===== src/rtl/object_spawn_sequencer.sv =====
// Object spawn sequencer: walks the stage pattern ROM, waits each entry's centisecond delay and offers one object per entry.
// Optional SPAWN_ACK_TIMEOUT_EN abandons a stalled handshake after ACK_TIMEOUT cycles and raises sticky timeout_err.
module object_spawn_sequencer #(
  parameter int ADDR_W      = 8,
  parameter int PATTERN_LEN = 16,
  parameter int ACK_TIMEOUT = 1023
) (
  input  logic              clk_calculation,
  input  logic              reset,
  input  logic              start,
  input  logic              pause,
  input  logic              clk_centi_second,
  output logic [ADDR_W-1:0] rom_addr,
  input  logic [71:0]       rom_data,
  output logic [2:0]        object_movement_direction,
  output logic [9:0]        object_pos_x,
  output logic [9:0]        object_pos_y,
  output logic [9:0]        object_w,
  output logic [9:0]        object_h,
  output logic [4:0]        object_speed,
  output logic [7:0]        object_destroy_time,
  output logic [1:0]        object_destroy_trigger,
  output logic              sync_object_position,
  input  logic              update_object_position,
  output logic              busy,
  output logic              done,
  output logic [7:0]        spawn_count,
  output logic              timeout_err
);
  localparam logic [ADDR_W-1:0] LAST_ADDR = ADDR_W'(PATTERN_LEN - 1);

  typedef enum logic [2:0] {
    S_IDLE, S_FETCH, S_LOAD, S_DELAY, S_PRESENT, S_RELEASE, S_NEXT
  } state_t;

  state_t            r_state, w_next;
  logic [ADDR_W-1:0] r_addr;
  logic [7:0]        r_delay;
  logic [7:0]        r_count;
  logic [57:0]       r_obj;
  logic              r_done;
  logic              r_cs_meta, r_cs_sync, r_cs_prev;
  logic              w_tick;
  logic              w_timeout;
  logic [4:0]        w_unused_rsvd;

  assign w_unused_rsvd = rom_data[4:0];
  assign w_tick        = r_cs_sync & ~r_cs_prev;

`ifdef SPAWN_ACK_TIMEOUT_EN
  localparam int TO_W = $clog2(ACK_TIMEOUT + 1);
  logic [TO_W-1:0] r_to_cnt;
  logic            r_to_err;
  logic            w_in_hs;

  assign w_in_hs = (r_state == S_PRESENT) || (r_state == S_RELEASE);
  // A handshake step completing on the last cycle beats the timeout.
  assign w_timeout = w_in_hs && (r_to_cnt == TO_W'(ACK_TIMEOUT - 1)) &&
                     !((r_state == S_PRESENT) ? update_object_position : !update_object_position);
  assign timeout_err = r_to_err;

  always_ff @(posedge clk_calculation) begin
    if (reset) begin
      r_to_cnt <= '0;
      r_to_err <= 1'b0;
    end else begin
      r_to_cnt <= w_in_hs ? r_to_cnt + 1'b1 : '0;
      if (w_timeout) r_to_err <= 1'b1;
    end
  end
`else
  logic w_unused_to;
  assign w_unused_to = (ACK_TIMEOUT > 0);
  assign w_timeout   = 1'b0;
  assign timeout_err = 1'b0;
`endif

  always_comb begin
    w_next = r_state;
    case (r_state)
      S_IDLE:    if (start) w_next = S_FETCH;
      S_FETCH:   w_next = S_LOAD;
      S_LOAD: begin
        if (rom_data[71])              w_next = S_IDLE;
        else if (rom_data[70:63] == 0) w_next = S_PRESENT;
        else                           w_next = S_DELAY;
      end
      S_DELAY:   if (w_tick && !pause && r_delay == 8'd1) w_next = S_PRESENT;
      S_PRESENT: begin
        if (update_object_position) w_next = S_RELEASE;
        else if (w_timeout)         w_next = S_NEXT;
      end
      S_RELEASE: if (!update_object_position || w_timeout) w_next = S_NEXT;
      S_NEXT:    w_next = (r_addr == LAST_ADDR) ? S_IDLE : S_FETCH;
      default:   w_next = S_IDLE;
    endcase
  end

  always_ff @(posedge clk_calculation) begin
    if (reset) begin
      r_state   <= S_IDLE;
      r_addr    <= '0;
      r_delay   <= '0;
      r_count   <= '0;
      r_obj     <= '0;
      r_done    <= 1'b0;
      r_cs_meta <= 1'b0;
      r_cs_sync <= 1'b0;
      r_cs_prev <= 1'b0;
    end else begin
      r_cs_meta <= clk_centi_second;
      r_cs_sync <= r_cs_meta;
      r_cs_prev <= r_cs_sync;
      r_state   <= w_next;
      r_done    <= (w_next == S_IDLE) && (r_state != S_IDLE);
      case (r_state)
        S_IDLE: if (start) begin
          r_addr  <= '0;
          r_count <= '0;
        end
        S_LOAD: begin
          r_obj   <= rom_data[62:5];
          r_delay <= rom_data[70:63];
        end
        S_DELAY:   if (w_tick && !pause) r_delay <= r_delay - 8'd1;
        S_PRESENT: if (update_object_position && r_count != 8'hFF) r_count <= r_count + 8'd1;
        S_NEXT:    if (r_addr != LAST_ADDR) r_addr <= r_addr + 1'b1;
        default: ;
      endcase
    end
  end

  assign rom_addr                  = r_addr;
  assign object_movement_direction = r_obj[57:55];
  assign object_pos_x              = r_obj[54:45];
  assign object_pos_y              = r_obj[44:35];
  assign object_w                  = r_obj[34:25];
  assign object_h                  = r_obj[24:15];
  assign object_speed              = r_obj[14:10];
  assign object_destroy_time       = r_obj[9:2];
  assign object_destroy_trigger    = r_obj[1:0];
  assign sync_object_position      = (r_state != S_PRESENT);
  assign busy                      = (r_state != S_IDLE);
  assign done                      = r_done;
  assign spawn_count               = r_count;
endmodule


===== config.mk =====
export PLATFORM = asap7
export DESIGN_NAME = object_spawn_sequencer
export DESIGN_NICKNAME = d
export VERILOG_FILES = /design/src/rtl/object_spawn_sequencer.sv
export SDC_FILE = /design/constraint.sdc
export NUM_CORES = 1
export LEC_CHECK = 0
export ABC_AREA = 1
export BUFFER_PORTS_ARGS = -buffer_cell BUFx2_ASAP7_75t_R
export CAP_MARGIN = 20
export CORE_MARGIN = 2
export CORE_UTILIZATION = 29
export CORNER = BC
export DETAILED_ROUTE_END_ITERATION = 8
export SETUP_SLACK_MARGIN = 40.0
export SKIP_LAST_GASP = 1
export SLEW_MARGIN = 20
export SYNTH_ARGS = -nofsm -noshare
export SYNTH_HDL_FRONTEND = slang
export SYNTH_SLANG_ARGS = --single-unit

===== constraint.sdc =====
# times in ps, capacitances in fF
create_clock -name clk_calculation -period 218 [get_ports clk_calculation]
set_input_delay 10.9 -clock clk_calculation [delete_from_list [all_inputs] [get_ports clk_calculation]]
set_output_delay 10.9 -clock clk_calculation [all_outputs]
set_load 2 [all_outputs]

==> results of run 1 <==
==> layout make-up <==
type	count	area (um^2)	area share [%]
Multi-Input combinational cell	283	29.9	31.4
Sequential cell	89	26.0	27.3
Tie cell	1	0.0437	0.0459
Tap cell	106	3.09	3.24
Inverter	104	4.84	5.08
Timing Repair Buffer	383	29.2	30.7
Clock buffer	13	1.98	2.08
Clock inverter	2	0.175	0.184
==> cell usage in the layout (no fill, tap or decap), types with 2 or more instances in the layout <==
master	instances
BUFx2_ASAP7_75t_R	344
AOI21x1_ASAP7_75t_R	24
BUFx4_ASAP7_75t_R	9
NOR3x1_ASAP7_75t_R	3
OA21x2_ASAP7_75t_R	123
DFFHQNx1_ASAP7_75t_R	86
AND3x2_ASAP7_75t_R	2
INVx3_ASAP7_75t_R	2
XOR2x2_ASAP7_75t_R	4
OAI21x1_ASAP7_75t_R	17
AOI211x1_ASAP7_75t_R	3
AND2x2_ASAP7_75t_R	9
INVx2_ASAP7_75t_R	8
INVx1_ASAP7_75t_R	93
NAND3x1_ASAP7_75t_R	7
AND4x1_ASAP7_75t_R	4
BUFx24_ASAP7_75t_R	2
OA211x2_ASAP7_75t_R	3
DFFHQNx2_ASAP7_75t_R	3
BUFx6f_ASAP7_75t_R	10
NAND2x1_ASAP7_75t_R	20
NAND2x2_ASAP7_75t_R	3
OR4x1_ASAP7_75t_R	3
AO21x2_ASAP7_75t_R	2
AO21x1_ASAP7_75t_R	13
NOR2x1_ASAP7_75t_R	26
BUFx3_ASAP7_75t_R	29
AND3x1_ASAP7_75t_R	10
==> routing by layer <==
| layer | up-vias | global-route usage (%) | routed length, um |
|---|---|---|---|
| M7 | - | 0 | 0 |
| M6 | 0 | 0 | 0 |
| M5 | 0 | 1.99 | 91 |
| M4 | 92 | 2.29 | 149 |
| M3 | 328 | 12.1 | 874 |
| M2 | 3045 | 12.4 | 682 |
| M1 | 2349 | - | - |
==> stage by stage <==
stage	worst slack (ps)	hold WS (ps)	instance area (um^2)	power, mW
after floorplan	17.4	13.1	62.7	0.969
after global placement	17.4	24.8	75.6	1.06
after detailed placement	15.5	25.0	75.6	1.06
after CTS	36.2	-3.16	91.1	1.58
after global routing	22.3	1.15	95.3	1.65
final	36.9	2.75	95.3	1.60
==> state kept, by name (all words and copies together), names as in the netlist <==
register / count
done: 1
r_delay: 8
r_state: 3
r_obj: 58
r_cs_meta: 1
r_cs_prev: 1
rom_addr: 8
r_cs_sync: 1
spawn_count: 8
==> cells by family (layout without fill, tap and decap cells) <==
group / count (synthesis) / after routing / share of synthesized area [%]
xor gates and xnor gates: 5 / 5 / 1.28
other: 1 / 1 / 0.0699
DFF: 89 / 89 / 41.5
buffers and inverters: 130 / 502 / 10.9
AOI/OAI and AO/OA: 187 / 187 / 31.6
and+or+nand+nor: 91 / 91 / 14.7
==> report_power, final <==
group | switching (mW) | leakage [nW] | internal (mW)
logic | 0.195 | 47.2 | 0.240
registers | 0.0174 | 14.7 | 0.683
clock network | 0.219 | 1.86 | 0.243
==> timing repair <==
| item | 4_1_cts | 5_1_grt |
|---|---|---|
| setup buffers | 17 | 13 |
| gates resized for setup | 9 | 7 |
| endpoints found under the setup margin | 85 | 75 |
| hold buffers | 156 | 38 |
| pin swaps | 8 | 15 |
| endpoints found under the hold margin | 75 | 38 |
==> tightest hold or removal path: cells and delay by family <==
family | cells | cell delay [ps]
compound gates | 3 | 30
buf+inv | 2 | 24
==> worst max-delay path by stage <==
stage | to | slack [ps] | depth (start not counted)
global placement | r_obj[44] | 17 | 5
global route | r_obj[11] | 22 | 5
CTS | rom_addr[5] | 36 | 7
detailed placement | r_obj[56] | 16 | 5
finish | r_obj[1] | 37 | 5
floorplan | rom_addr[5] | 17 | 9
==> summary.md, run 1 <==
| Metric | Value |
|---|---|
| Status | `completed` |
| Number of standard cells in the final layout excluding fillers | `981` |
| Maximum VDD drop | `between 0.004 and 0.005 V` |
| Final Routed Wirelength | `1800 um` |
| Std cell rows | `53` |
| Number of pins with negative max-slew slack in the final report | `0` |
| Total core area | `209 um^2` |
| CP Launch Point | `r_state[1]` |
| CTS H-tree lvls | `3` |
| Largest buffer count on any clock path | `2` |
| Final setup skew | `3.16 ps` |
| # clock sinks | `between 80 and 90` |
| Gp weighted congestion | `about 0.55` |
| Category of the worst setup path launch point | `register` |
| Unique cell type count in the Yosys netlist | `31` |
| Share of the core filled with cells in the final layout | `about 45%` |
| Post-synthesis sequential element count | `89` |
| Die height | `roughly 19 um` |
| Initial core utilization | `29.9%` |
| Overall routing resource usage | `5.93%` |
| Global-route wire length before repair | `2700 um` |
| Via count of the first global-routing pass | `approximately 5400` |
| Clk Tree Root Cell | `BUFx4_ASAP7_75t_R` |
| Dpl hpwl | `between 1000 and 1500 um` |
| First drt pass iteration count | `4` |
| Post-synth design cell area | `62.6 um^2` |
| Worst reg2reg path endpoint | `r_obj[1]` |
| Worst Tran Pin Value | `110 ps` |
| Classification of the worst-slack hold path | `in -> reg` |
| Stage delay of the slowest cell on the critical path | `43 ps` |
| Number of standard cells after synthesis | `slightly above 500` |
| Largest cells by area after synthesis | `DFFHQNx1_ASAP7_75t_R (41%), OA21x2_ASAP7_75t_R (20%), INVx1_ASAP7_75t_R (6.8%), AOI21x1_ASAP7_75t_R (4.5%), NOR2x1_ASAP7_75t_R (3.6%)` |
| Fraction of registers with async set or reset after synthesis | `0%` |
| Share of layout cells above drive strength 1 | `64.3%` |
| Leading cell types by count after synthesis | `OA21x2_ASAP7_75t_R (123), INVx1_ASAP7_75t_R (98), DFFHQNx1_ASAP7_75t_R (89), NOR2x1_ASAP7_75t_R (26)` |
| Leakage dissipation | `~64 nW` |
| Clock input transition at the sequential cells of the worst setup and hold paths | `20 ps` |
| Ordered list of cells on the worst path | `INVx2, AND3x2, INVx1, BUFx6f, OA21x2` |
| R2R depth | `5` |
| Count of antenna diodes in the layout | `0` |
| Required time at the endpoint of the critical path | `between 200 and 300 ps` |
| Min-Delay Startpoint | `rom_data[70]` |
| Yosys warns | `1` |
| Sequential area share after synthesis | `41.5%` |
| Kind of critical path | `reg -> reg` |
| Final number of setup-violating endpoints | `0` |
| Iteration-0 DRC count of the detailed router | `63` |
| Gr ovfl total | `0` |
| Worst-Skew Late Latency | `49 ps` |
| Maximum number of pins on one net before global-route repair | `59` |
| Final-report hold violation count | `0` |
| Area of the die | `349 um^2` |
| Boundary pin count | `around 160` |
| Setup repair after global routing missed its margin | `true` |
| Total of fill cells in the finished design | `974` |
| Hold Crit Depth | `5` |
| Arrival time of the worst setup path | `230 ps` |
| CTS tree | `done` |
| DRC viols | `0` |
| # placed instances | `742` |
| Syn-to-layout area delta | `52.2%` |
| Net total in the final layout | `roughly 950` |
| P per Cell Area | `16800 nW/um^2` |
| Crit path max-delay cell type | `DFFHQNx1_ASAP7_75t_R` |
| Dominant synthesized flop cell | `DFFHQNx1_ASAP7_75t_R` |
| Crit Path Max Fanout | `58` |
| Antenna-violating nets left | `0` |
| Share of the synthesized area in the top cell type | `between 40% and 50%` |
| Launching point of the worst reg2reg path | `r_state[1]` |
| Clock buffer count from CTS | `9` |
| Post-synthesis area per instance | `0.124 um^2` |
| Max-cap viol count | `0` |
| Largest delay contributor family on the critical path | `buffers and inverters` |
| Wire per inst | `1.83 um` |
| Total via count in the routed design | `about 5800` |
| Most numerous cell in the Yosys netlist | `OA21x2_ASAP7_75t_R` |
| Library cell with the largest summed area after synthesis | `DFFHQNx1_ASAP7_75t_R` |
| Headroom to the max-slew limit | `65.7%` |
| Portion of the clock cycle consumed by the worst path in the final layout | `83.1%` |
| Die boundary width | `18.7 um` |
| Post-Syn Nets | `581` |
| Critical Path Sink Type | `register` |
| Average via count per standard cell | `5.93` |
| Buffers & Inverters on Critical Path | `3` |
| Max Clock Freq | `5520 MHz` |
| Final critical path time including I/O delays and setup | `between 150 and 200 ps` |
| R2R Setup Slk | `37 ps` |
| Accumulated negative setup slack | `0 ps` |
| Hold path endpoint | `r_delay[7]` |
| Port Buffer Count | `~150` |
No activity file was read; power rests on OpenSTA's default activity.
==> run 2: changes to the inputs <==
clock period = 187 ps   (was 218 ps; I/O delays follow)
==> run 2 against run 1 <==
  * Critical path depth is 1 higher
  * Power increased by 16%
  * Clock power rose by 4%
  * Maximum frequency is 0.48% lower
  * Sequential power grew 16%
  * Flip-flop and latch count unchanged
  * Combinational power is 29% higher
  * Utilization rose by 3.0 points
  * First-iteration DRC count rose by 110%
  * Non-clock buffer count rose by 33
  * Die area stayed put
  * Routed wire length is 6.8% higher
  * Critical endpoint is now rom_addr[5]
==> summary.md, run 2 (same netlist as run 1, synthesis figures left out) <==
| Metric | Value |
|---|---|
| Kind of critical path | `reg -> reg` |
| Worst Tran Pin Value | `88.1 ps (-21.8 ps)` |
| Final-report hold violation count | `0 (unchanged)` |
| Initial core utilization | `29.9% (unchanged)` |
| Number of standard cells in the final layout excluding fillers | `1014 (+3.4%)` |
| Overall routing resource usage | `6.12% (+0.19 points)` |
| Category of the worst setup path launch point | `register` |
| Status | `completed` |
| Largest buffer count on any clock path | `2 (unchanged)` |
| Clock buffer count from CTS | `9 (unchanged)` |
| Iteration-0 DRC count of the detailed router | `132 (+110%)` |
| Largest delay contributor family on the critical path | `simple AND/OR/NAND/NOR gates` |
| Arrival time of the worst setup path | `220 ps (-10 ps)` |
| Portion of the clock cycle consumed by the worst path in the final layout | `97.3% (+14 points)` |
| Clock input transition at the sequential cells of the worst setup and hold paths | `19 ps (about the same)` |
| Area of the die | `349 um^2 (unchanged)` |
| Crit path max-delay cell type | `DFFHQNx2_ASAP7_75t_R` |
| Maximum number of pins on one net before global-route repair | `59 (unchanged)` |
| Average via count per standard cell | `5.91 (-0.31%)` |
| Combined flip-flop and latch cell area | `26.0 um^2 (about the same)` |
| Final Routed Wirelength | `1920 um (+6.8%)` |
| Hold Crit Depth | `5 (unchanged)` |
| Net total in the final layout | `982 (+3.5%)` |
| Boundary pin count | `156 (unchanged)` |
| Gr ovfl total | `0 (unchanged)` |
| Die boundary width | `18.7 um (unchanged)` |
| Post-layout instance area | `102 um^2 (+6.6%)` |
| Total via count in the routed design | `5991 (+3.0%)` |
| Ordered list of cells on the worst path | `OR3x4, AO21x2, NAND2x2, BUFx6f, AOI21x1, NOR3x2` |
| CTS tree | `done` |
| Syn-to-layout area delta | `62.2%` |
| Sum of internal, switching and leakage power | `1.86 mW (+16%)` |
| Max Clock Freq | `5500 MHz (-0.48%)` |
| CTS H-tree lvls | `3 (unchanged)` |
| Final number of setup-violating endpoints | `0 (unchanged)` |
| Die height | `18.7 um (unchanged)` |
| Highest-count cells in the layout ignoring fill and taps | `BUFx2_ASAP7_75t_R (338), OA21x2_ASAP7_75t_R (123), DFFHQNx1_ASAP7_75t_R (85), INVx1_ASAP7_75t_R (84), BUFx3_ASAP7_75t_R (49)` |
| Area used by multi-input combinational logic | `31.3 um^2 (+4.5%)` |
| Final critical path time including I/O delays and setup | `182 ps (+0.870 ps)` |
| Number of pins with negative max-slew slack in the final report | `0 (unchanged)` |
| Accumulated negative setup slack | `0 ps (unchanged)` |
| Std cell rows | `53 (unchanged)` |
| Crit Path Max Fanout | `6 (-90%)` |
| DRC viols | `0 (unchanged)` |
| Classification of the worst-slack hold path | `in -> reg` |
| Count of antenna diodes in the layout | `0 (unchanged)` |
| Total core area | `209 um^2 (unchanged)` |
| Headroom to the max-slew limit | `72.5% (+6.8 points)` |
| Max-cap viol count | `0 (unchanged)` |
| Maximum VDD drop | `0.00519 V (+25%)` |
| Via count of the first global-routing pass | `5643 (+4.1%)` |
| Dpl hpwl | `1250 um (+2.9%)` |
| Global-route wire length before repair | `2780 um (+2.9%)` |
| Register ranked first by flip-flop count | `r_obj` |
| Leakage dissipation | `72.4 nW (+14%)` |
| Worst-Skew Late Latency | `48 ps (about the same)` |
| Port Buffer Count | `149 (unchanged)` |
| Placement-stage cell area | `77.9 um^2 (+3.0%)` |
| P per Cell Area | `18300 nW/um^2 (+8.9%)` |
| Clk Tree Root Cell | `BUFx4_ASAP7_75t_R` |
| Critical Path Sink Type | `register` |
| Number of cells on the critical path | `6 (+1)` |
| Required time at the endpoint of the critical path | `225 ps (-42 ps)` |
| Number of flip-flops in the largest register | `58 (unchanged)` |
| Wire per inst | `1.89 um (+3.4%)` |
| Most common cell after layout, fill and taps aside | `BUFx2_ASAP7_75t_R` |
| Antenna-violating nets left | `0 (unchanged)` |
| Share of layout cells above drive strength 1 | `67.8% (+3.5 points)` |
| # clock sinks | `89 (unchanged)` |
| Gp weighted congestion | `0.529 (-3.2%)` |
| Total of fill cells in the finished design | `960 (-1.4%)` |
| R2R depth | `6 (+1)` |
| Stage delay of the slowest cell on the critical path | `57 ps (+13 ps)` |
| Buffers & Inverters on Critical Path | `1 (-2)` |
| Setup repair after global routing missed its margin | `true` |
| First drt pass iteration count | `4 (unchanged)` |
| # placed instances | `766 (+3.2%)` |
| Final setup skew | `3.33 ps (+0.161 ps)` |
-- run 2: changes by cell type in the layout (fill, tap and decap cells not counted), moves of 6 or more --
cell | previous run | this run
BUFx12f_ASAP7_75t_R | 0 | 7
INVx1_ASAP7_75t_R | 93 | 84
NAND3x2_ASAP7_75t_R | 0 | 6
BUFx2_ASAP7_75t_R | 344 | 338
BUFx6f_ASAP7_75t_R | 10 | 20
BUFx3_ASAP7_75t_R | 29 | 49
NAND3x1_ASAP7_75t_R | 7 | 1
-- run 2: repair_timing --
| action | 4_1_cts | 5_1_grt |
|---|---|---|
| gates cloned | 0 | 7 |
| hold endpoints to repair | 81 | 33 |
| setup endpoints to repair | 94 | 94 |
| gates resized for setup | 29 | 67 |
| hold buffers | 160 | 33 |
| setup buffers | 16 | 17 |
| pin swaps | 14 | 54 |
-- run 2: area by class of cell --
class,count,area share [%]
tie cells,1,0.0431
multi-input cells,283,30.8
flip-flops and latches,89,25.6
well taps,106,3.04
repair buffers,416,33.7
clock buffers,14,1.71
inverters,104,5.04
clock inverters,1,0.0718
-- run 2: worst min-delay path: stages --
cell	delay, ps
BUFx2_ASAP7_75t_R	11
NOR2x1_ASAP7_75t_R	10
INVx2_ASAP7_75t_R	7
OAI21x1_ASAP7_75t_R	8
OA21x2_ASAP7_75t_R	16
-- run 2: worst paths after layout --
check | slack, ps | endpoint | start
worst max-delay path | 5 | rom_addr[5] | r_state[2]
worst min-delay path | 1 | r_state[1] | rom_data[71]
worst max register to register | 5 | rom_addr[5] | r_state[2]
worst min register to register | 34 | r_cs_sync | r_cs_meta
-- run 2: through the flow --
step / setup WS (ps) / hold slack, ps / utilization [%]
3_3_place_gp: 4.03 / 23.3 / 37.2
5_1_grt: 0.305 / 1.06 / 48.5
2_1_floorplan: -13.6 / 11.5 / -
3_5_place_dp: 1.50 / 23.4 / 37.2
6_report: 5.05 / 1.47 / 48.5
4_1_cts: 5.71 / -4.42 / 44.8
-- run 2: power by group --
| group | internal (mW) | total [mW] | switching (mW) |
|---|---|---|---|
| clock | 0.228 | 0.479 | 0.250 |
| sequential | 0.796 | 0.815 | 0.0189 |
| combinational | 0.317 | 0.561 | 0.245 |
| total | 1.34 | 1.86 | 0.514 |
-- run 2: layer usage --
| layer | GRT usage, % | share of wire [%] | wire, um |
|---|---|---|---|
| M7 | 0 | 0 | 0 |
| M3 | 13.0 | 49 | 944 |
| M6 | 0 | 0 | 0 |
| M5 | 1.90 | 4.6 | 89 |
| M2 | 12.4 | 37 | 717 |
| M4 | 2.32 | 8.9 | 170 |
